[src/rtl/jk_counter_pkg.sv]
// Shared definitions for the JK-slice modulo-N counter: JK control codes and helpers.
package jk_counter_pkg;

    localparam logic [1:0] JK_HOLD = 2'b00;
    localparam logic [1:0] JK_RST  = 2'b01;
    localparam logic [1:0] JK_SET  = 2'b10;
    localparam logic [1:0] JK_TOG  = 2'b11;

    function automatic int clog2(input int unsigned value);
        int unsigned v;
        int          r;
        v = (value > 0) ? value - 1 : 0;
        r = 0;
        while (v > 0) begin
            r++;
            v = v >> 1;
        end
        return r;
    endfunction

    // Force code that drives a slice to tgt_bit; hold when it is already there.
    function automatic logic [1:0] next_jk(input logic cur_bit, input logic tgt_bit);
        if (cur_bit == tgt_bit) return JK_HOLD;
        return tgt_bit ? JK_SET : JK_RST;
    endfunction

endpackage

[src/rtl/jk_slice.sv]
// One falling-edge JK bit cell with synchronous active-low clear.
module jk_slice
    import jk_counter_pkg::*;
(
    input  logic       clk_i,
    input  logic       clr_i,
    input  logic [1:0] jk_i,
    output logic       q_o
);

    logic q_q;
    logic q_d;

    always_comb begin
        q_d = q_q;
        case (jk_i)
            JK_HOLD: q_d = q_q;
            JK_RST:  q_d = 1'b0;
            JK_SET:  q_d = 1'b1;
            default: q_d = ~q_q;
        endcase
    end

    always_ff @(negedge clk_i) begin
        if (!clr_i) q_q <= 1'b0;
        else        q_q <= q_d;
    end

    assign q_o = q_q;

endmodule

[src/rtl/jk_counter_mod.sv]
// Synchronous up/down modulo-N counter built from WIDTH JK slices on a common falling-edge clock.
module jk_counter_mod
    import jk_counter_pkg::*;
#(
    parameter int WIDTH   = 4,
    parameter int MODULUS = 10
) (
    input  logic             clk_i,
    input  logic             clr_i,
    input  logic             pr_i,
    input  logic             en_i,
    input  logic             up_i,
    input  logic             load_i,
    input  logic [WIDTH-1:0] d_i,
    output logic [WIDTH-1:0] q_o,
    output logic             tc_o,
    output logic             err_o
);

    if (WIDTH < 1 || WIDTH > 16 || MODULUS < 2 || MODULUS > (1 << WIDTH)) begin : g_bad_param
        $error("jk_counter_mod: WIDTH or MODULUS out of range");
    end

    localparam int unsigned     MOD_U   = MODULUS;
    localparam int unsigned     MAX_U   = MODULUS - 1;
    localparam logic [WIDTH:0]  MOD_W   = MOD_U[WIDTH:0];
    localparam logic [WIDTH-1:0] MAX_Q  = MAX_U[WIDTH-1:0];
    localparam bit              POW2    = (MODULUS == (1 << WIDTH));

    logic [WIDTH-1:0]      q;
    logic [WIDTH-1:0][1:0] jk;
    logic [WIDTH-1:0]      tgt;
    logic [WIDTH-1:0]      tog;
    logic                  use_force;
    logic                  carry;
    logic                  in_range;
    logic                  err_q;
    logic                  err_d;

    assign in_range = POW2 || ({1'b0, q} < MOD_W);

    always_comb begin
        tgt       = q;
        tog       = '0;
        use_force = 1'b0;
        carry     = 1'b1;
        err_d     = err_q;
        jk        = '0;

        if (!pr_i) begin
            tgt       = MAX_Q;
            use_force = 1'b1;
        end else if (load_i) begin
            use_force = 1'b1;
            if ({1'b0, d_i} < MOD_W) begin
                tgt = d_i;
            end else begin
                tgt   = MAX_Q;
                err_d = 1'b1;
            end
        end else if (en_i) begin
            // Out-of-range states and non-power-of-two wraps jump straight to the target.
            if (!in_range) begin
                tgt       = up_i ? '0 : MAX_Q;
                use_force = 1'b1;
            end else if (!POW2 && up_i && (q == MAX_Q)) begin
                tgt       = '0;
                use_force = 1'b1;
            end else if (!POW2 && !up_i && (q == '0)) begin
                tgt       = MAX_Q;
                use_force = 1'b1;
            end else begin
                for (int i = 0; i < WIDTH; i++) begin
                    tog[i] = carry;
                    carry  = carry & (up_i ? q[i] : ~q[i]);
                end
            end
        end

        for (int i = 0; i < WIDTH; i++) begin
            if (use_force) jk[i] = next_jk(q[i], tgt[i]);
            else           jk[i] = tog[i] ? JK_TOG : JK_HOLD;
        end
    end

    for (genvar i = 0; i < WIDTH; i++) begin : g_bit
        jk_slice u_slice (
            .clk_i (clk_i),
            .clr_i (clr_i),
            .jk_i  (jk[i]),
            .q_o   (q[i])
        );
    end

    always_ff @(negedge clk_i) begin
        if (!clr_i) err_q <= 1'b0;
        else        err_q <= err_d;
    end

    assign q_o   = q;
    assign err_o = err_q;
    assign tc_o  = en_i & in_range & (up_i ? (q == MAX_Q) : (q == '0));

endmodule

[config.mk]
export PLATFORM = ihp-sg13g2
export DESIGN_NAME = jk_counter_mod
export DESIGN_NICKNAME = d
export VERILOG_FILES = /design/src/rtl/jk_counter_pkg.sv /design/src/rtl/jk_slice.sv /design/src/rtl/jk_counter_mod.sv
export SDC_FILE = /design/constraint.sdc
export NUM_CORES = 1
export LEC_CHECK = 0
export ABC_AREA = 1
export CAP_MARGIN = 10
export CORE_AREA = 35 35 98 101
export DETAILED_ROUTE_END_ITERATION = 8
export DIE_AREA = 0 0 133 136
export DONT_BUFFER_PORTS = 1
export SLEW_MARGIN = 20
export SYNTH_ARGS = -nofsm -noshare
export SYNTH_HDL_FRONTEND = slang
export SYNTH_HIERARCHICAL = 1
export SYNTH_SLANG_ARGS = --single-unit
export TNS_END_PERCENT = 100
[constraint.sdc]
create_clock -name clk_i -period 2.25 [get_ports clk_i]
set_input_delay 0.225 -clock clk_i [delete_from_list [all_inputs] [get_ports clk_i]]
set_output_delay 0.225 -clock clk_i [all_outputs]
set_load 0.05 [all_outputs]
==> impl_metrics.env, run 1 <==
export IMPL_postRouteAntennaNets=0
export IMPL_grt_pass1_vias=575
export IMPL_grt_first_pass_wirelength_um=3500
export IMPL_tap_cell_count=0
export IMPL_synth_top_cells_by_area="sg13g2_dfrbpq_1 (24%), sg13g2_nand2_1 (17%), sg13g2_nand2_2 (14%), sg13g2_inv_1 (7.4%), sg13g2_nand3_1 (6.2%)"
export IMPL_cell_area_synth_mm2=0.00103
export IMPL_gp_congestion=0.495
export IMPL_cts_root_buf="sg13g2_buf_2"
export IMPL_remaining_drc_errors=0
export IMPL_critical_path_endpoint_type="primary output"
export IMPL_timing_final_ws_setup_ns=-0.0271
export IMPL_via_per_inst=5.31
export IMPL_crit_path_cell_trace="nand2_1 -> buf_1 -> o21ai_1 -> inv_2 -> nor3_2 -> buf_8"
export IMPL_power_static_leakage_nw=166
export IMPL_hold_ws_ns=0.454
export IMPL_num_fill_cells=274
export IMPL_multiInputGateArea_um2=671
export IMPL_criticalPathCategory="register to primary output"
export IMPL_die_x_um=133
export IMPL_final_core_util=0.311
export IMPL_cts_tree="done"
export IMPL_synthesis_yosys_warnings=7
export IMPL_run_status="finished, violations left"
export IMPL_fin_area_mm2=0.00118
export IMPL_globalRouteTotalUtil=0.0175
export IMPL_hpwl_um=1960
export IMPL_rsz0062_at_grt="true"
export IMPL_cts_buffers=3
export IMPL_first_pass_iters=4
export IMPL_drive_above_1_share=0.272
export IMPL_area_share_of_the_largest_cell_type_after_synthesis=0.238
export IMPL_finalClockSkew_ns=0.00790
export IMPL_clock_transition_at_path_regs_ns=0.03
export IMPL_maxSlewHeadroom=0.867
export IMPL_post_synthesis_sequential_area_ratio=0.238
export IMPL_final_hold_viol_count=0
export IMPL_cts_sink_count=5
export IMPL_timing_final_setup_violations=1
export IMPL_net_count_after_synthesis=108
export IMPL_num_nets_final=125
export IMPL_worst_endpoint_required_time_ns=2.03
export IMPL_portBuffers=0
export IMPL_cp_buffers_inverters=3
export IMPL_synth_distinct_cells=17
export IMPL_reg2reg_setup_slack_ns=1.03
export IMPL_hold_buffers=0
export IMPL_layout_cells_most_common="sg13g2_nand2_1"
export IMPL_routed_via_count=605
export IMPL_area_sequential_um2=252
export IMPL_violations="setup timing"
export IMPL_power_per_cell_area_mw_per_mm2=251
export IMPL_cp_data_arrival_time_ns=2.05
export IMPL_route_detailed_wl_per_inst_um=20.3
export IMPL_placedInstanceArea_mm2=0.00110
export IMPL_timing_critical_path_max_delay_family="buffers and inverters"
export IMPL_crit_path_top_delay_cell="sg13g2_dfrbpq_2"
export IMPL_diodes_inserted=0
export IMPL_mostFrequentLayoutCells="sg13g2_nand2_1 (24), sg13g2_inv_1 (14), sg13g2_nand2_2 (13)"
export IMPL_area_delta_synth_final_pct=14.8
export IMPL_initial_core_util=0.271
export IMPL_design_portCount=16
export IMPL_critPathMaxStageDelay_ns=0.20
export IMPL_synth_largest_area_cell="sg13g2_dfrbpq_1"
export IMPL_clock_latency_ns=0.18
export IMPL_slew_viol_final=0
export IMPL_initial_drt_markers=9
export IMPL_post_synth_cell_area_avg_um2=10.5
export IMPL_synth_instances=98
export IMPL_setup_worst_path_start_class="register"
export IMPL_design_die_area_mm2=0.0181
export IMPL_placeableCoreArea_mm2=0.00380
export IMPL_worst_path_max_fanout=3
export IMPL_gr_total_overflow=0
export IMPL_maximum_number_of_pins_on_one_net_before_global_route_repair=8
export IMPL_vdd_ir_drop_max_v=0.00125
export IMPL_die_y_um=136
export IMPL_drv_fanout=0
export IMPL_cap_viol_max_count=0
export IMPL_core_rowCount=16
export IMPL_route_final_wire_length_um=2320
export IMPL_worst_pin_slew_ns=0.333
export IMPL_clk_path_buf_depth=2
export IMPL_hp_class="register to register"
export IMPL_ctsHtreeMaxLevel=1
export IMPL_grt_antenna_before_repair=0
export IMPL_synth_seq_cells=5
[logic make-up (layout without fill, tap and decap cells)]
family,after synthesis,count (layout),synth area share
DFF,5,5,0.238
other,5,5,0.0353
AOI/OAI and AO/OA,8,8,0.0705
and+or+nand+nor,64,64,0.561
buffers and inverters,15,31,0.0811
xor gates and xnor gates,1,1,0.0141
[metrics by stage]
step	setup TNS, ns	std cells	power, mW	worst slack [ns]
final	-0.0271	114	0.296	-0.0271
after global routing	-0.0903	114	0.314	-0.0903
after CTS	-0.0291	112	0.295	-0.0291
after detailed placement	0	104	0.238	0.00960
after global placement	0	104	0.236	0.0536
after floorplan	-0.0171	98	0.220	-0.0171
[worst paths after layout]
| check | depth (start not counted) | from | endpoint |
|---|---|---|---|
| worst max register to register | 16 | g_bit[1].u_slice/q_o | g_bit[3].u_slice/q_o |
| worst min-delay path | 2 | err_o | err_o |
| worst min register to register | 2 | err_o | err_o |
| worst max-delay path | 6 | g_bit[0].u_slice/q_o | tc_o |
[routing by layer]
layer | global-route usage | vias to the layer above | routed length, um
Metal2 | 0.0441 | 263 | 1330
Metal1 | - | 328 | -
Metal4 | 0 | 0 | 52
Metal5 | 0 | - | 0
Metal3 | 0.0279 | 14 | 931
[tightest hold or removal path, stage by stage, from the launching register on]
cell,delay [ns]
sg13g2_dfrbpq_1,0.29
sg13g2_inv_1,0.07
sg13g2_a21oi_1,0.06
[Yosys cell counts]
master           count
sg13g2_nor4_2        1
sg13g2_inv_2         1
sg13g2_a21oi_1       2
sg13g2_inv_1        14
sg13g2_nand3b_1      1
sg13g2_nand2b_1      1
sg13g2_nor2_1        8
sg13g2_o21ai_1       6
sg13g2_tiehi         5
sg13g2_nand2_1      24
sg13g2_dfrbpq_1      5
sg13g2_nand2b_2      1
sg13g2_nor3_1        3
sg13g2_nand2_2      13
sg13g2_xnor2_1       1
sg13g2_nand3_1       7
sg13g2_nor2_2        5
[power by group]
| part | total, mW | switching (mW) | internal, mW |
|---|---|---|---|
| clock | 0.0691 | 0.0345 | 0.0344 |
| combinational | 0.0898 | 0.0593 | 0.0305 |
| sequential | 0.137 | 0.00491 | 0.132 |
[final cells by class]
cell class                 instances  area share
multi-input combinational         73       0.568
clock buffer                       3      0.0230
inverter                          10      0.0492
timing repair buffer              12      0.0876
clock inverter                     6      0.0276
tie                                5      0.0307
sequential                         5       0.214
[sequential cells by signal, indices dropped and copies added, names as in the netlist]
register,flops
err_o,1
g_bit.u_slice/q_o,4
[what timing repair did]
action	4_1_cts	5_1_grt
endpoints found under the setup margin	1	1
resized for setup	1	0
setup buffers	4	2
pin swaps	4	1
Power figures use the tool's default switching activity.
==> inputs of run 2 (changes only) <==
- MAX_ROUTING_LAYER: default -> Metal4
==> run 2 against run 1 <==
Compared with the run above:
- the flow still finishes with violations (setup timing)
- cell area stayed put
- wire length is 0.56% higher
- non-clock buffer count stayed put
- global-route usage is 0.68 points higher
- highest routed layer unchanged
- critical endpoint unchanged
- sequential share of layout area stayed put
- flip-flop and latch count stayed put
- via count is 0.83% lower
- clock power hardly changed
- sequential power hardly changed
- clock skew is 0.00069 ns lower
- hold slack better by 0.0030 ns
- core utilization stayed put
==> impl_metrics.env, run 2 (synthesis gave the netlist of run 1 again) <==
export IMPL_timing_final_setup_violations=1
export IMPL_crit_end="tc_o"
export IMPL_maximum_number_of_pins_on_one_net_before_global_route_repair=8
export IMPL_tap_cell_count=0
export IMPL_num_nets_final=125
export IMPL_power_per_cell_area_mw_per_mm2=251
export IMPL_final_hold_viol_count=0
export IMPL_cap_viol_max_count=0
export IMPL_gr_total_overflow=0
export IMPL_diodes_inserted=0
export IMPL_fin_area_mm2=0.00118
export IMPL_placed_cells_incl_taps=104
export IMPL_design_power_total_mw=0.296
export IMPL_grt_pass1_vias=579
export IMPL_timing_critical_path_from="g_bit[0].u_slice/q_o"
export IMPL_clk_path_buf_depth=2
export IMPL_post_layout_nonfiller_instances=114
export IMPL_worst_endpoint_required_time_ns=2.03
export IMPL_postRouteAntennaNets=0
export IMPL_clkPwrFrac=0.233
export IMPL_grt_antenna_before_repair=0
export IMPL_first_pass_iters=3
export IMPL_wl_metal2_um=1350
export IMPL_route_detailed_wl_per_inst_um=20.4
export IMPL_share_seq_of_total_power=0.463
export IMPL_metal3_wirelength_um=928
export IMPL_worst_path_max_fanout=3
export IMPL_timing_final_ws_setup_ns=-0.0309
export IMPL_placeableCoreArea_mm2=0.00380
export IMPL_gp_congestion=0.610
export IMPL_core_rowCount=16
export IMPL_maxSlewHeadroom=0.867
export IMPL_pwr_share_comb=0.304
export IMPL_worst_pin_slew_ns=0.333
export IMPL_cts_tree="done"
export IMPL_reg2reg_setup_slack_ns=1.03
export IMPL_route_final_wire_length_um=2330
export IMPL_vdd_ir_drop_max_v=0.00125
export IMPL_cp_data_arrival_time_ns=2.06
export IMPL_power_static_leakage_nw=166
export IMPL_rsz0062_at_grt="true"
export IMPL_die_y_um=136
export IMPL_grt_first_pass_wirelength_um=3500
export IMPL_power_report_internal_total_mw=0.197
export IMPL_hold_buffers=0
export IMPL_violations="setup timing"
export IMPL_routed_via_count=600
export IMPL_largest_reg_flops=4
export IMPL_portBuffers=0
export IMPL_run_status="finished, violations left"
export IMPL_p_sw_mw=0.0987
export IMPL_metal4_wirelength_um=47
export IMPL_clock_transition_at_path_regs_ns=0.03
export IMPL_num_fill_cells=274
export IMPL_hp_class="register to register"
export IMPL_cts_sink_count=5
export IMPL_drv_fanout=0
export IMPL_cts_buffers=3
export IMPL_clock_latency_ns=0.18
export IMPL_finalClockSkew_ns=0.00721
export IMPL_slew_viol_final=0
export IMPL_ctsHtreeMaxLevel=1
export IMPL_layout_cells_most_common="sg13g2_nand2_1"
export IMPL_via_per_inst=5.26
export IMPL_placedInstanceArea_mm2=0.00110
export IMPL_mostFrequentLayoutCells="sg13g2_nand2_1 (24), sg13g2_inv_1 (14), sg13g2_nand2_2 (13)"
export IMPL_critical_path_endpoint_type="primary output"
export IMPL_worstRegToRegCells=16
export IMPL_drive_above_1_share=0.272
export IMPL_area_sequential_um2=252
export IMPL_power_share_switching=0.333
export IMPL_initial_core_util=0.271
export IMPL_remaining_drc_errors=0
export IMPL_regToRegStartpoint="g_bit[1].u_slice/q_o"
export IMPL_hpwl_um=1960
export IMPL_initial_drt_markers=7
export IMPL_globalRouteTotalUtil=0.0244
export IMPL_setup_worst_path_start_class="register"
export IMPL_placement_setup_worst_slack_ns=0.00960
export IMPL_design_portCount=16
export IMPL_criticalPathCategory="register to primary output"
export IMPL_die_x_um=133
export IMPL_worstReg2RegEnd="g_bit[3].u_slice/q_o"
export IMPL_multiInputGateArea_um2=671
export IMPL_cts_root_buf="sg13g2_buf_2"
export IMPL_design_die_area_mm2=0.0181
export IMPL_area_delta_synth_final_pct=14.8
## run 2: worst min path at each step
stage                         startpoint                   end  slack (ns)  cells past startpoint
floorplan           g_bit[3].u_slice/q_o  g_bit[3].u_slice/q_o        0.40                      2
global placement                   err_o                 err_o        0.45                      2
detailed placement                 err_o                 err_o        0.46                      2
CTS                                err_o                 err_o        0.47                      2
global route                       err_o                 err_o        0.48                      2
finish                             err_o                 err_o        0.46                      2
## run 2: per-stage QoR
step | util | TNS, ns | hold WS [ns]
finish | 0.311 | -0.0309 | 0.457
global route | 0.311 | -0.0903 | 0.476
CTS | 0.307 | -0.0291 | 0.467
detailed placement | 0.290 | 0 | 0.458
global placement | 0.290 | 0 | 0.447
floorplan | - | -0.0171 | 0.395
## run 2: what timing repair did
| action | 4_1_cts | 5_1_grt |
|---|---|---|
| gates resized for setup | 1 | 0 |
| setup buffers | 4 | 2 |
| pin swaps | 4 | 1 |
| endpoints found under the setup margin | 1 | 1 |
## run 2: metal layers
metal | track usage | share of wire
Metal2 | 0.0441 | 0.58
Metal3 | 0.0279 | 0.40
Metal4 | 0 | 0.020
Metal5 | - | 0
## run 2: worst max-delay path: stages (launching register included)
cell	delay (ns)
sg13g2_dfrbpq_2	0.20
sg13g2_nand2_1	0.07
sg13g2_buf_1	0.10
sg13g2_o21ai_1	0.11
sg13g2_inv_2	0.06
sg13g2_nor3_2	0.10
sg13g2_buf_8	0.12
## run 2: layout make-up
type,instances,area share
Multi-Input combinational cell,73,0.568
Tie cell,5,0.0307
Clock inverter,6,0.0276
Timing Repair Buffer,12,0.0876
Inverter,10,0.0492
Sequential cell,5,0.214
Clock buffer,3,0.0230
## run 2: power by group through the flow
stage	clock network (mW)	registers (mW)	logic, mW
global route	0.0769	0.138	0.0996
global placement	0.0166	0.138	0.0819
CTS	0.0699	0.137	0.0879
finish	0.0689	0.137	0.0900
detailed placement	0.0166	0.138	0.0838
floorplan	0.0166	0.154	0.0494
==> inputs of run 3 (changes only) <==
- SLEW_MARGIN: 20 -> 0
- SYNTH_HIERARCHICAL: 1 -> default
==> run 3 against run 2 <==
Compared with the run above:
- the flow now finishes without violations
- register-to-register slack better by 0.09 ns
- clock-buffer cell count unchanged
- hold slack worse by 0.082 ns
- synthesized cell count down 18%
- critical path depth down 1
- global-route usage down 0.11 points
- largest cell class unchanged
==> impl_metrics.env, run 3 <==
export IMPL_post_synth_cell_area_avg_um2=10.8
export IMPL_power_share_switching=0.285
export IMPL_global_route_usage_metal4=0
export IMPL_post_synth_and_or_nand_nor_area_fraction=0.391
export IMPL_num_nets_final=113
export IMPL_worst_path_max_fanout=4
export IMPL_synth_top_cells_by_count="sg13g2_nand2_1 (17), sg13g2_inv_1 (15), sg13g2_o21ai_1 (7)"
export IMPL_multiInputGateArea_um2=486
export IMPL_critical_path_endpoint_type="primary output"
export IMPL_tap_cell_count=0
export IMPL_gr_total_overflow=0
export IMPL_muxShareOfSynthArea=0
export IMPL_synth_top_cells_by_area="sg13g2_dfrbpq_1 (28%), sg13g2_nand2_1 (14%), sg13g2_inv_1 (9.4%), sg13g2_o21ai_1 (7.3%), sg13g2_nor2_2 (6.3%)"
export IMPL_core_rowCount=16
export IMPL_clk_path_buf_depth=2
export IMPL_final_hold_viol_count=0
export IMPL_post_synthesis_compound_gate_area_fraction=0.148
export IMPL_finalClockSkew_ns=0.00650
export IMPL_synth_seq_cells=5
export IMPL_worst_pin_slew_ns=0.286
export IMPL_drive_above_1_share=0.167
export IMPL_design_die_area_mm2=0.0181
export IMPL_grtUsagemetal2=0.0388
export IMPL_postRouteAntennaNets=0
export IMPL_synth_top_flop_cell="sg13g2_dfrbpq_1"
export IMPL_maxSlewHeadroom=0.886
export IMPL_cts_root_buf="sg13g2_buf_2"
export IMPL_placedInstanceArea_um2=920
export IMPL_synth_largest_area_cell="sg13g2_dfrbpq_1"
export IMPL_route_final_wire_length_um=2150
export IMPL_power_per_cell_area_mw_per_mm2=240
export IMPL_rsz0062_at_grt="true"
export IMPL_die_y_um=136
export IMPL_maximum_number_of_pins_on_one_net_before_global_route_repair=7
export IMPL_cts_sink_count=5
export IMPL_area_delta_synth_final_pct=20.7
export IMPL_globalRoutemetal3Util=0.0293
export IMPL_largest_reg_flops=4
export IMPL_synth_instances=80
export IMPL_timing_final_setup_violations=0
export IMPL_cp_data_arrival_time_ns=1.97
export IMPL_layout_cells_most_common="sg13g2_inv_1"
export IMPL_first_pass_iters=4
export IMPL_pwr_share_comb=0.199
export IMPL_portBuffers=0
export IMPL_synthesis_yosys_warnings=1
export IMPL_area_sequential_um2=249
export IMPL_vdd_ir_drop_max_v=0.00138
export IMPL_globalRouteTotalUtil=0.0233
export IMPL_cts_tree="done"
export IMPL_grt_busiest_layer="Metal2"
export IMPL_grt_first_pass_wirelength_um=3210
export IMPL_grt_antenna_before_repair=0
export IMPL_initial_core_util=0.228
export IMPL_fin_area_mm2=0.00105
export IMPL_hpwl_um=1840
export IMPL_area_share_of_the_largest_cell_type_after_synthesis=0.282
export IMPL_synth_comb_area_leader="simple AND/OR/NAND/NOR gates"
export IMPL_post_synth_xor_area_fraction=0.0167
export IMPL_share_seq_of_total_power=0.521
export IMPL_post_synthesis_sequential_area_ratio=0.282
export IMPL_diodes_inserted=0
export IMPL_mostFrequentLayoutCells="sg13g2_inv_1 (20), sg13g2_nand2_1 (17), sg13g2_buf_1 (13)"
export IMPL_num_fill_cells=286
export IMPL_gp_congestion=0.564
export IMPL_clock_transition_at_path_regs_ns=0.03
export IMPL_design_portCount=16
export IMPL_yosys_cell_count_top_type="sg13g2_nand2_1"
export IMPL_remaining_drc_errors=0
export IMPL_placeableCoreArea_mm2=0.00380
export IMPL_criticalPathCategory="register to primary output"
export IMPL_die_x_um=133
export IMPL_clock_latency_ns=0.18
export IMPL_cell_area_synth_um2=867
export IMPL_clkPwrFrac=0.280
export IMPL_route_detailed_wl_per_inst_um=21.1
export IMPL_synth_distinct_cells=22
export IMPL_worst_endpoint_required_time_ns=2.03
export IMPL_run_status="finished clean"
export IMPL_cts_buffers=3
export IMPL_initial_drt_markers=14
export IMPL_routed_via_count=505
export IMPL_via_per_inst=4.95
export IMPL_grt_pass1_vias=504
export IMPL_power_report_internal_total_mw=0.179
export IMPL_p_sw_mw=0.0717
export IMPL_final_core_util=0.275
export IMPL_setup_worst_path_start_class="register"
export IMPL_power_static_leakage_nw=172
export IMPL_drv_fanout=0
export IMPL_hp_class="register to register"
export IMPL_ctsHtreeMaxLevel=1
export IMPL_post_layout_nonfiller_instances=102
export IMPL_hold_buffers=0
export IMPL_slew_viol_final=0
export IMPL_placed_cells_incl_taps=85
export IMPL_cap_viol_max_count=0
[run 3: changes by cell type after synthesis, sizes merged, moves of 2 or more]
cell   previous run  this run
buf               0         4
nand3             7         3
nand2            37        18
a21oi             2         6
inv              15        17
nor2             13         9
tiehi             5         1
[run 3: cell families after synthesis]
family / count (synthesis)
AO/OA/AOI/OAI: 14
AND/OR/NAND/NOR: 38
other: 1
flip-flops: 5
buffers and inverters: 21
XOR/XNOR: 1
[run 3: power groups by stage]
stage	registers, mW	logic (mW)	clock network [mW]
floorplan	0.131	0.0352	0.0111
global placement	0.131	0.0445	0.0111
detailed placement	0.131	0.0449	0.0111
CTS	0.131	0.0492	0.0732
global route	0.131	0.0562	0.0807
finish	0.131	0.0499	0.0704
[run 3: routing by layer]
metal	vias up	share of wire	wire, um
Metal1	289	-	-
Metal2	204	0.52	1130
Metal3	12	0.45	965
Metal4	0	0.027	58
Metal5	-	0	0
[run 3: timing repair]
item / CTS / global route
resized for setup: 2 / 1
setup endpoints to repair: 1 / 4
pin swaps: 3 / 4
setup buffers: 7 / 4
[run 3: cell type report]
cell class              count  area share
repair buffers             14       0.113
clock inverters             6      0.0312
multi-input cells          53       0.464
flip-flops and latches      5       0.237
clock buffers               3      0.0260
tie cells                   5      0.0347
inverters                  16      0.0936
[run 3: worst paths after layout]
path	start	to	slack (ns)	cells after the start
max	g_bit[0].u_slice.q_o	tc_o	0.06	5
min reg2reg	g_bit[3].u_slice.q_o	g_bit[3].u_slice.q_o	0.38	3
max reg2reg	g_bit[0].u_slice.q_o	g_bit[0].u_slice.q_o	1.12	13
min	g_bit[3].u_slice.q_o	g_bit[3].u_slice.q_o	0.38	3
[run 3: worst max-delay path: stages (launching register included)]
cell and delay (ns):
sg13g2_dfrbpq_2 0.20, sg13g2_nor2_2 0.07, sg13g2_nand3_1 0.12, sg13g2_nand2b_2 0.05, sg13g2_and3_1 0.13, sg13g2_buf_8 0.09
[run 3: through the flow]
step	hold WS (ns)	total power, mW	setup WS (ns)	setup TNS [ns]
after global routing	0.405	0.268	-0.0180	-0.0180
after floorplan	0.310	0.178	0.185	0
after detailed placement	0.365	0.187	0.131	0
final	0.375	0.251	0.0553	0
after CTS	0.376	0.253	0.00135	0
after global placement	0.367	0.187	0.150	0
